## config.mk

```make
export PLATFORM = ihp-sg13g2
export DESIGN_NAME = sram_arbiter
export DESIGN_NICKNAME = d
export VERILOG_FILES = /design/src/rtl/sram_arb_pkg.sv /design/src/rtl/sram_arbiter_rr_picker.sv /design/src/rtl/sram_arbiter.sv
export SDC_FILE = /design/constraint.sdc
export NUM_CORES = 1
export LEC_CHECK = 0
export ABC_AREA = 1
export ABC_CLOCK_PERIOD_IN_PS = 1500
export BUFFER_PORTS_ARGS = -buffer_cell sg13g2_buf_2
export CORE_ASPECT_RATIO = 1.1
export CORE_MARGIN = 17
export CORE_UTILIZATION = 45
export DETAILED_ROUTE_END_ITERATION = 8
export PLACE_DENSITY_LB_ADDON = 0.15
export SLEW_MARGIN = 10
export SYNTH_ARGS = -nofsm -noshare
export SYNTH_HDL_FRONTEND = slang
export SYNTH_SLANG_ARGS = --single-unit
```

## constraint.sdc

```tcl
create_clock -name wb_clk_i -period 1.5 [get_ports wb_clk_i]
set_clock_uncertainty 0.15 [all_clocks]
set_input_delay 0.075 -clock wb_clk_i [delete_from_list [all_inputs] [get_ports wb_clk_i]]
set_output_delay 0.075 -clock wb_clk_i [all_outputs]
set_load 0.1 [all_outputs]
```

## src/rtl/sram_arb_pkg.sv

```systemverilog
// rtl/sram_arb_pkg.sv - shared types and constants for the SRAM arbiter
package sram_arb_pkg;

  localparam int NREQ_DEF = 4;
  localparam int AW_DEF   = 6;
  localparam int DW_DEF   = 8;

  typedef enum logic [1:0] {
    ST_IDLE = 2'd0,
    ST_ACC  = 2'd1,
    ST_DONE = 2'd2
  } state_e;

  // last_owner starts at the highest index so requester 0 wins the first search
  function automatic int last_owner_rst(input int nreq);
    return nreq - 1;
  endfunction

endpackage

```

## src/rtl/sram_arbiter_rr_picker.sv

```systemverilog
// rtl/sram_arbiter_rr_picker.sv - rotating priority encoder starting after last owner
module rr_picker #(
  parameter  int NREQ = 4,
  localparam int IW   = $clog2(NREQ)
) (
  input  logic [NREQ-1:0] eligible_i,
  input  logic [IW-1:0]   last_owner_i,
  output logic            valid_o,
  output logic [IW-1:0]   grant_o
);

  // Walk candidates from farthest to nearest so the nearest eligible one after last_owner wins
  always_comb begin
    valid_o = 1'b0;
    grant_o = '0;
    for (int k = NREQ; k >= 1; k--) begin
      logic [IW-1:0] cand;
      cand = IW'((int'(last_owner_i) + k) % NREQ);
      if (eligible_i[cand]) begin
        valid_o = 1'b1;
        grant_o = cand;
      end
    end
  end

endmodule

```

## src/rtl/sram_arbiter.sv

```systemverilog
// rtl/sram_arbiter.sv - round-robin arbiter sharing one SRAM macro between requesters
module sram_arbiter
  import sram_arb_pkg::*;
#(
  parameter  int NREQ = NREQ_DEF,
  parameter  int AW   = AW_DEF,
  parameter  int DW   = DW_DEF,
  localparam int IW   = $clog2(NREQ)
) (
  input  logic               wb_clk_i,
  input  logic               rst_n,
  input  logic [NREQ-1:0]    req,
  input  logic [NREQ-1:0]    we,
  input  logic [NREQ*AW-1:0] addr,
  input  logic [NREQ*DW-1:0] wdata,
  output logic [NREQ-1:0]    ack,
  output logic [DW-1:0]      rdata,
  output logic               busy,
  input  logic               fixed_en,
  input  logic [IW-1:0]      fixed_sel,
  output logic [AW-1:0]      sram_addr,
  output logic [DW-1:0]      sram_in,
  input  logic [DW-1:0]      sram_out,
  output logic               sram_gwe
);

  state_e          state_q, state_d;
  logic [IW-1:0]   owner_q, owner_d;
  logic [IW-1:0]   last_owner_q, last_owner_d;
  logic [AW-1:0]   addr_q, addr_d;
  logic [DW-1:0]   din_q, din_d;
  logic            gwe_q, gwe_d;
  logic [NREQ-1:0] ack_q, ack_d;
  logic [DW-1:0]   rdata_q, rdata_d;

  logic [NREQ-1:0] lock_mask;
  logic [NREQ-1:0] eligible;
  logic            pick_valid;
  logic [IW-1:0]   pick_idx;
  logic [AW-1:0]   win_addr;
  logic [DW-1:0]   win_wdata;

  // A requester being acked this cycle is masked so its still-high req is not re-granted
  assign lock_mask = {{(NREQ-1){1'b0}}, 1'b1} << fixed_sel;
  assign eligible  = fixed_en ? (req & ~ack_q & lock_mask) : (req & ~ack_q);
  assign win_addr  = addr[int'(pick_idx)*AW +: AW];
  assign win_wdata = wdata[int'(pick_idx)*DW +: DW];

  rr_picker #(.NREQ(NREQ)) u_picker (
    .eligible_i   (eligible),
    .last_owner_i (last_owner_q),
    .valid_o      (pick_valid),
    .grant_o      (pick_idx)
  );

  // Next-state, operand capture and ack/rdata generation
  always_comb begin
    state_d      = state_q;
    owner_d      = owner_q;
    last_owner_d = last_owner_q;
    addr_d       = addr_q;
    din_d        = din_q;
    gwe_d        = 1'b0;
    ack_d        = '0;
    rdata_d      = rdata_q;
    case (state_q)
      ST_IDLE: begin
        if (pick_valid) begin
          state_d      = ST_ACC;
          owner_d      = pick_idx;
          last_owner_d = pick_idx;
          addr_d       = win_addr;
          din_d        = win_wdata;
          gwe_d        = we[pick_idx];
        end
      end
      ST_ACC: begin
        state_d = ST_DONE;
      end
      ST_DONE: begin
        state_d        = ST_IDLE;
        rdata_d        = sram_out;
        ack_d[owner_q] = 1'b1;
      end
      default: begin
        state_d = ST_IDLE;
      end
    endcase
  end

  // State and output registers; reset drops the write enable without waiting for a clock
  always_ff @(posedge wb_clk_i or negedge rst_n) begin
    if (!rst_n) begin
      state_q      <= ST_IDLE;
      owner_q      <= '0;
      last_owner_q <= IW'(last_owner_rst(NREQ));
      addr_q       <= '0;
      din_q        <= '0;
      gwe_q        <= 1'b0;
      ack_q        <= '0;
      rdata_q      <= '0;
    end else begin
      state_q      <= state_d;
      owner_q      <= owner_d;
      last_owner_q <= last_owner_d;
      addr_q       <= addr_d;
      din_q        <= din_d;
      gwe_q        <= gwe_d;
      ack_q        <= ack_d;
      rdata_q      <= rdata_d;
    end
  end

  assign busy      = (state_q != ST_IDLE);
  assign ack       = ack_q;
  assign rdata     = rdata_q;
  assign sram_addr = addr_q;
  assign sram_in   = din_q;
  assign sram_gwe  = gwe_q;

endmodule

```

==> metrics.cfg, run 1 <==
[logic_synthesis]
netlist_instances = 274
syn_avg_cell_area_um2 = 13.7
synth-warning-count = 1
synth.distinct_cells = 24
synth.most_common_cell = nand3_1
synth_seq_cells = 33
ys_seq_area_share_pct = 43.2
syn_area_um2 = 3740
yosys.area.top_type_share_pct = 43.2
syn-num-nets = 351
yosys.area.top_type = dfrbpq_1
synth_area_leaders = dfrbpq_1 43%, nand3_1 20%, nand2b_1 7.8%, nand2_1 6.4%, inv_1 5.7%
synth_commonest_cells = 82 x nand3_1, 39 x inv_1, 33 x dfrbpq_1, 33 x nand2_1, 32 x nand2b_1
synth_flop_cell = dfrbpq_1

[clock_tree]
cts_tree = done
cts_buffer_depth = 2
worstSkewPairLatency_ps = 220
clk_pin_slew_ps = 40
root_buffer = buf_4
clock_sinks = 33
cts_max_level = 3
cts_buffers = 9

[run]
maxCapViolCount = 0

[floorplan]
die_w_um = 121
initial_core_util_pct = 47.7
core_um2 = 7840
tap_cells = 0
io_pins = 105
dieArea_um2 = 15700
die_h_um = 130
rows = 24

[power_and_ir_drop]
power_mw = 6.19
p_leak_nw = 170
ir_worst_vdd_mv = 12.5
p_per_area_nw_per_um2 = 1020

[sta]
rsz0062_at_grt = true
timing.hold.ws_ps = 7.56
fin_ws_ps = 59.5
maxSlewViolCount = 0
setup_viol = 0
tightest_slew_ps = 225
final_hold_viol_count = 0
period_needed_ps = 1440
maxClockFrequency_ghz = 0.694
relSlewSlack_pct = 91.0
drv_fanout = 0
period_share_pct = 96.0

[finish]
utilization_pct = 77.3
diodes = 0
drive_gt1_share_pct = 34.5
synthToLayoutAreaGrowth_pct = 62.0
fin_nets = 542
final_cell_count_no_fill = 470

[placement]
place_ws_ps = -63.9
gp_congestion = 0.544
port_buffers = 104
dp_hpwl_um = 7160
dp_cells = 394

[critical_path]
cp_cell_sequence = buf_1, nand3_1, nand2_2, nand2_1, nand2_2, nand2_2, nand3_1, buf_2, buf_8, nand3_1, nand3_1, nand3_1
crit_type = flip-flop to flip-flop
path_delay_family = simple AND/OR/NAND/NOR gates
r2r_setup_slack_ps = 60
cp.arrival_ps = 1380
critPathLaunchType = flip-flop
cpPeakStageDelay_ps = 230
cp.buffers_inverters = 3
end_kind = flip-flop
crit_slowest_cell = dfrbpq_2
cp_max_fo = 8
worstPathRequired_ps = 1440
path_common_cell = nand3_1

[drt]
post_drt_wl_per_cell_um = 22.0
drc_errors = 0
final_antenna_net_count = 0
totalWireLength_um = 10400
num_vias = 2408
wl_metal3_um = 4120
vias_per_cell = 5.12
wl_metal2_um = 5950
drt-pass1-iter-count = 4
wl_metal4_um = 280
first_iter_violations = 121

[grt]
antenna_found_initial = 0
grt_pass1_wl_um = 15700
overflow = 0
grt_use_total_pct = 8.91
grt_pass1_vias = 2470
grt_max_degree = 9

[run_status]
outcome = finished clean

[worst_hold_path]
hold_path.class = primary input to flip-flop

logic make-up (layout without fill, tap and decap cells):
group	count (synthesis)	in the layout	synth area share, %
flops	33	33	43.2
mux	8	8	3.88
xor+xnor	1	1	0.388
simple gates	166	166	38.6
compound gates	10	10	2.71
buf+inv	56	252	11.3
per-stage QoR:
stage	TNS (ps)	instance area (um^2)
after detailed placement	-314	4850
after global placement	-36.5	4850
after floorplan	-15.0	3810
final	0	6060
after global routing	-679	6060
after CTS	0	5890
worst reg2reg max path, stage delays in order, from the launching register on:
cell	delay, ps
dfrbpq_2	230
buf_1	90
nand3_1	90
nand2_2	60
nand2_1	70
nand2_2	40
nand2_2	50
nand3_1	70
buf_2	140
buf_8	110
nand3_1	80
nand3_1	60
nand3_1	80
path summary, 6_finish.rpt:
path | endpoint | depth (start not counted) | startpoint
worst min-delay path | sram_addr[1] | 5 | addr[1]
worst min register to register | state_q[1] | 1 | state_q[1]
max in group asynchronous | owner_q[1] | 4 | rst_n
min in group asynchronous | sram_addr[1] | 2 | rst_n
worst max register to register | sram_in[7] | 12 | last_owner_q[0]
worst max-delay path | sram_in[7] | 12 | last_owner_q[0]
cell type report:
type                            instances  area, um^2
Timing Repair Buffer                  196        2290
Fill cell                             336        1780
Multi-Input combinational cell        185        1750
Inverter                               40         229
Sequential cell                        33        1630
Clock inverter                          7        38.1
Clock buffer                            9         131
per-layer routing:
| layer | track usage, % | vias to the layer above | share of wire, % |
|---|---|---|---|
| Metal5 | 0 | - | 0.048 |
| Metal4 | 0 | 2 | 2.7 |
| Metal3 | 13.2 | 59 | 40 |
| Metal2 | 23.4 | 1048 | 57 |
| Metal1 | - | 1299 | - |
power breakdown:
group          switching, mW  internal (mW)
logic                   2.36           1.41
registers              0.145           1.81
clock network          0.223          0.234
cell usage in the layout (no fill, tap or decap), types with 8 or more instances in the layout:
master	n
buf_4	9
inv_1	43
nand2_1	26
nand3_1	82
mux2_1	8
dlygate4sd3_1	51
dfrbpq_1	27
nand2b_1	32
buf_8	12
nand2_2	9
buf_1	20
buf_2	113
flip-flops by register name, indices dropped and copies added, names as in the netlist:
signal,flops
ack,4
sram_in,8
owner_q,2
state_q,2
rdata,8
sram_gwe,1
sram_addr,6
last_owner_q,2
timing repair:
action                                  4_1_cts  5_1_grt
hold buffers                                 51        0
gates resized for setup                       2       33
hold endpoints to repair                     27        0
setup buffers                                 4        7
pin swaps                                     1       25
endpoints found under the setup margin       14       15
Power figures use the tool's default switching activity.
==> run 2: changes to the inputs <==
--- a/config.mk
+++ b/config.mk
@@ -6,7 +6,7 @@
 export NUM_CORES = 1
 export LEC_CHECK = 0
 export ABC_AREA = 1
-export ABC_CLOCK_PERIOD_IN_PS = 1500
+export ABC_CLOCK_PERIOD_IN_PS = 1700
 export BUFFER_PORTS_ARGS = -buffer_cell sg13g2_buf_2
 export CORE_ASPECT_RATIO = 1.1
 export CORE_MARGIN = 17
==> constraint.sdc (replaced) <==
create_clock -name wb_clk_i -period 1.7 [get_ports wb_clk_i]
set_clock_uncertainty 0.15 [all_clocks]
set_input_delay 0.085 -clock wb_clk_i [delete_from_list [all_inputs] [get_ports wb_clk_i]]
set_output_delay 0.085 -clock wb_clk_i [all_outputs]
set_load 0.1 [all_outputs]
==> run 2 against run 1 <==
Effect of this change:
- utilization fell by 5.5 points
- largest cell class unchanged
- critical path depth did not move
- design area fell by 7.1%
- largest power group unchanged
- die area did not move
- register-to-register slack improved by 90 ps
- flip-flop and latch count did not move
- via count rose by 0.83%
- global-route usage rose by 0.10 points
- sequential share of layout area rose by 1.9 points
- critical endpoint is now sram_addr[4]
- worst hold slack improved by 7.5 ps
==> metrics.cfg, run 2 (same netlist as run 1, synthesis figures left out) <==
[power_and_ir_drop]
p_leak_nw = 184
p_per_area_nw_per_um2 = 898
ir_worst_vdd_mv = 15.4
power_mw = 5.06

[clock_tree]
clock_sinks = 33
clk_pin_slew_ps = 40
worstSkewPairLatency_ps = 220
cts_buffers = 9
cts_tree = done
cts_buffer_depth = 2
cts_max_level = 3
root_buffer = buf_4

[finish]
regArea_um2 = 1620
synthToLayoutAreaGrowth_pct = 50.5
post-route-cell-area_um2 = 5630
num-fill-cells = 373
layout_commonest_cell = buf_2
multi_input_area_um2 = 1710
drive_gt1_share_pct = 29.8
diodes = 0
fin_nets = 525
layout_common_cells = 115 x buf_2, 82 x nand3_1, 46 x inv_1

[sta]
tightest_slew_ps = 235
final_hold_viol_count = 0
maxSlewViolCount = 0
relSlewSlack_pct = 90.6
period_needed_ps = 1550
setup_viol = 0
drv_fanout = 0
period_share_pct = 91.1
maxClockFrequency_ghz = 0.646
finalSetupTns_ps = 0
timing.hold.ws_ps = 15.1

[critical_path]
cp_max_fo = 8
r2r_setup_slack_ps = 150
end_kind = flip-flop
cp.arrival_ps = 1490
worstPathRequired_ps = 1640
critPathLaunchType = flip-flop
crit_type = flip-flop to flip-flop

[placement]
placed_area_um2 = 4700
gp_congestion = 0.558
dp_hpwl_um = 7170
port_buffers = 104

[floorplan]
tap_cells = 0
die_h_um = 130
dieArea_um2 = 15700
core_um2 = 7840
rows = 24
initial_core_util_pct = 47.7
die_w_um = 121
io_pins = 105

[grt]
antenna_found_initial = 0
grt_pass1_wl_um = 15900
grt_max_degree = 9
grt_pass1_vias = 2426
overflow = 0
grt_use_total_pct = 9.01

[drt]
drc_errors = 0
final_antenna_net_count = 0
num_vias = 2428
drt-pass1-iter-count = 4
post_drt_wl_per_cell_um = 22.7
first_iter_violations = 168
totalWireLength_um = 10300
vias_per_cell = 5.36

[worst_hold_path]
hold_path.class = primary input to flip-flop

[run_status]
outcome = finished clean

[run]
maxCapViolCount = 0

-- run 2: power breakdown --
| group | total (mW) | internal [mW] | switching (mW) |
|---|---|---|---|
| clock | 0.401 | 0.206 | 0.195 |
| sequential | 1.72 | 1.59 | 0.128 |
| combinational | 2.94 | 0.923 | 2.02 |
-- run 2: layout make-up --
class                           count  area share, %
Timing Repair Buffer              179           34.0
Clock buffer                        9           2.32
Clock inverter                      7          0.677
Sequential cell                    33           28.7
Inverter                           40           3.90
Multi-Input combinational cell    185           30.4
-- run 2: per-stage QoR --
| step | instances | util (%) | setup slack [ps] |
|---|---|---|---|
| after CTS | 447 | 70.9 | 43.6 |
| after global routing | 453 | 71.8 | -15.2 |
| final | 453 | 71.8 | 152 |
| after detailed placement | 389 | 60.0 | 56.9 |
| after floorplan | 274 | - | 99.4 |
| after global placement | 389 | 60.0 | 118 |
-- run 2: repair_timing --
item / CTS / global route
setup buffers: 0 / 6
endpoints found under the setup margin: 0 / 18
hold endpoints to repair: 28 / 0
resized for setup: 0 / 14
hold buffers: 42 / 0
-- run 2: metal layers --
layer,vias to the layer above,part of all wire [%],global-route usage (%),wire length [um]
Metal1,1263,-,-,-
Metal2,1101,56,23.5,5800
Metal3,62,40,13.3,4140
Metal4,2,3.3,0.0854,343
Metal5,-,0.078,0,8
-- run 2: final timing paths --
path,start,end,depth (start not counted)
worst min-delay path,wdata[22],sram_in[6],5
max in group asynchronous,rst_n,state_q[1],4
min in group asynchronous,rst_n,sram_in[2],2
worst min register to register,state_q[1],state_q[1],1
worst max register to register,last_owner_q[1],sram_addr[4],12
worst max-delay path,last_owner_q[1],sram_addr[4],12
-- run 2: critical path: stages, from the launching register on --
cell,delay (ps)
dfrbpq_1,220
xnor2_1,170
nand3_1,130
nand2_1,60
nand2_1,70
nand2_1,50
nand2_2,90
nand2_2,110
buf_1,100
buf_1,70
nand2b_1,70
nand3_1,50
nand3_1,90
==> run 3: changes to the inputs <==
--- a/config.mk
+++ b/config.mk
@@ -5,9 +5,10 @@
 export SDC_FILE = /design/constraint.sdc
 export NUM_CORES = 1
 export LEC_CHECK = 0
-export ABC_AREA = 1
-export ABC_CLOCK_PERIOD_IN_PS = 1700
+export ABC_AREA = 0
+export ABC_CLOCK_PERIOD_IN_PS = 1500
 export BUFFER_PORTS_ARGS = -buffer_cell sg13g2_buf_2
+export CAP_MARGIN = 15
 export CORE_ASPECT_RATIO = 1.1
 export CORE_MARGIN = 17
 export CORE_UTILIZATION = 45
==> constraint.sdc (replaced) <==
create_clock -name wb_clk_i -period 1.5 [get_ports wb_clk_i]
set_clock_uncertainty 0.15 [all_clocks]
set_input_delay 0.075 -clock wb_clk_i [delete_from_list [all_inputs] [get_ports wb_clk_i]]
set_output_delay 0.075 -clock wb_clk_i [all_outputs]
set_load 0.1 [all_outputs]
==> run 3 against run 2 <==
Effect of this change:
- synthesized cell count decreased by 26%
- largest power group unchanged
- wire length increased by 4.0%
- total power increased by 0.92%
- clock-buffer cell count unchanged
- clock power increased by 14%
- die area decreased by 7.1%
- flip-flop and latch count unchanged
==> metrics.cfg, run 3 <==
[grt]
grt_pass1_wl_um = 15700
grt_use_total_pct = 9.92
grt_pass1_vias = 2330
antenna_found_initial = 0
overflow = 0
grt_max_degree = 9

[critical_path]
cpPeakStageDelay_ps = 190
cp_max_fo = 8
cp.arrival_ps = 1410
cp_cell_sequence = nand2b_1, a21oi_2, nor2b_1, o21ai_1, nand2_2, buf_4, mux2_1, a221oi_1
end_kind = flip-flop
critPathLaunchType = flip-flop
crit_slowest_cell = dfrbpq_2
cp.buffers_inverters = 1
crit_type = flip-flop to flip-flop
path_delay_family = compound AO/OA/AOI/OAI gates
worstPathRequired_ps = 1420

[clock_tree]
clock_sinks = 33
cts_buffers = 9
worstSkewPairLatency_ps = 220
root_buffer = buf_4
cts_max_level = 3
cts_tree = done
clk_pin_slew_ps = 40
cts_buffer_depth = 2

[finish]
utilization_pct = 80.4
diodes = 0
drive_gt1_share_pct = 34.0
post-route-cell-area_um2 = 5740
fin_nets = 478
final_cell_count_no_fill = 406
num-fill-cells = 261
layout_commonest_cell = buf_2
synthToLayoutAreaGrowth_pct = 69.7
layout_common_cells = 111 x buf_2, 63 x dlygate4sd3_1, 37 x inv_1

[sta]
maxClockFrequency_ghz = 0.671
period_needed_ps = 1490
fin_ws_ps = 9.05
final_hold_viol_count = 0
relSlewSlack_pct = 90.7
rsz0062_at_grt = true
setup_viol = 0
tightest_slew_ps = 232
period_share_pct = 99.4
timing.hold.ws_ps = 9.88
drv_fanout = 0
maxSlewViolCount = 0

[logic_synthesis]
synth_commonest_cells = 33 x dfrbpq_1, 30 x inv_1, 22 x mux2_1, 21 x nor2_1, 19 x and2_1
syn_area_um2 = 3380
synth_area_leaders = dfrbpq_1 48%, mux2_1 12%, a221oi_1 6.0%, and2_1 5.1%, inv_1 4.8%
ys_seq_area_share_pct = 47.8
netlist_instances = 204
synth_flop_cell = dfrbpq_1
synth-warning-count = 1
syn_avg_cell_area_um2 = 16.6
synth.distinct_cells = 24
yosys.area.top_type_share_pct = 47.8
synth_seq_cells = 33
syn-num-nets = 281
synth.most_common_cell = dfrbpq_1
yosys.area.top_type = dfrbpq_1

[placement]
placed_area_um2 = 4440
place_ws_ps = -3.90
port_buffers = 104
gp_congestion = 0.563
dp_hpwl_um = 6840
dp_cells = 321

[drt]
drc_errors = 0
drt-pass1-iter-count = 4
first_iter_violations = 198
final_antenna_net_count = 0
vias_per_cell = 5.62
totalWireLength_um = 10700
num_vias = 2282
post_drt_wl_per_cell_um = 26.4

[power_and_ir_drop]
p_leak_nw = 149
p_per_area_nw_per_um2 = 890
ir_worst_vdd_mv = 9.18

[run_status]
outcome = finished clean

[floorplan]
rows = 23
die_w_um = 117
core_um2 = 7140
dieArea_um2 = 14600
tap_cells = 0
io_pins = 105
initial_core_util_pct = 47.4
die_h_um = 125

[run]
maxCapViolCount = 0

[worst_hold_path]
hold_path.class = primary input to flip-flop

==> run 3: kinds of logic after synthesis <==
kind of cell / after synthesis / synth area share [%]
mux: 23 / 12.9
flops: 33 / 47.8
buf+inv: 44 / 8.91
compound gates: 42 / 14.8
simple gates: 62 / 15.5
==> run 3: report_power, final <==
group	switching [mW]	total [mW]	internal (mW)
logic	1.85	2.76	0.916
clock network	0.225	0.459	0.234
registers	0.135	1.88	1.75
==> run 3: tightest hold or removal path, delay by kind of cell <==
family / cells / cell delay, ps
buffers and inverters: 1 / 60
AO/OA/AOI/OAI: 2 / 150
AND/OR/NAND/NOR: 1 / 60
==> run 3: metrics by stage <==
stage	setup TNS, ps	power [mW]
after detailed placement	-3.90	4.45
after floorplan	-4.78	3.89
after global routing	-391	5.32
after global placement	0	4.43
final	0	5.10
after CTS	0	5.00
==> run 3: path summary, 6_finish.rpt <==
check | start | to | slack (ps) | cells after the start
hold reg to reg | owner_q[0] | ack[2] | 130 | 1
max in group asynchronous | rst_n | sram_addr[4] | 560 | 3
setup reg to reg | ack[3] | sram_addr[5] | 9 | 8
hold / removal | wdata[17] | sram_in[1] | 10 | 4
setup / recovery | ack[3] | sram_addr[5] | 9 | 8
min in group asynchronous | rst_n | sram_addr[3] | 330 | 2
==> run 3: cell type report <==
type                            instances  area (um^2)  share of cell area (%)
Timing Repair Buffer                  199         2290                    39.9
Sequential cell                        33         1620                    28.3
Multi-Input combinational cell        127         1480                    25.8
Inverter                               31          174                    3.04
Clock buffer                            9          131                    2.28
Clock inverter                          7         38.1                   0.664
==> run 3: timing repair <==
action,4_1_cts,5_1_grt
endpoints found under the setup margin,2,14
hold endpoints to repair,25,1
gates resized for setup,1,11
setup buffers,0,6
hold buffers,62,1
pin swaps,0,8
==> run 3: layer usage <==
metal	GRT usage [%]	vias up	wire (um)
Metal4	1.12	0	706
Metal2	27.2	1066	5890
Metal1	-	1121	-
Metal5	0	-	0
Metal3	13.5	95	4110
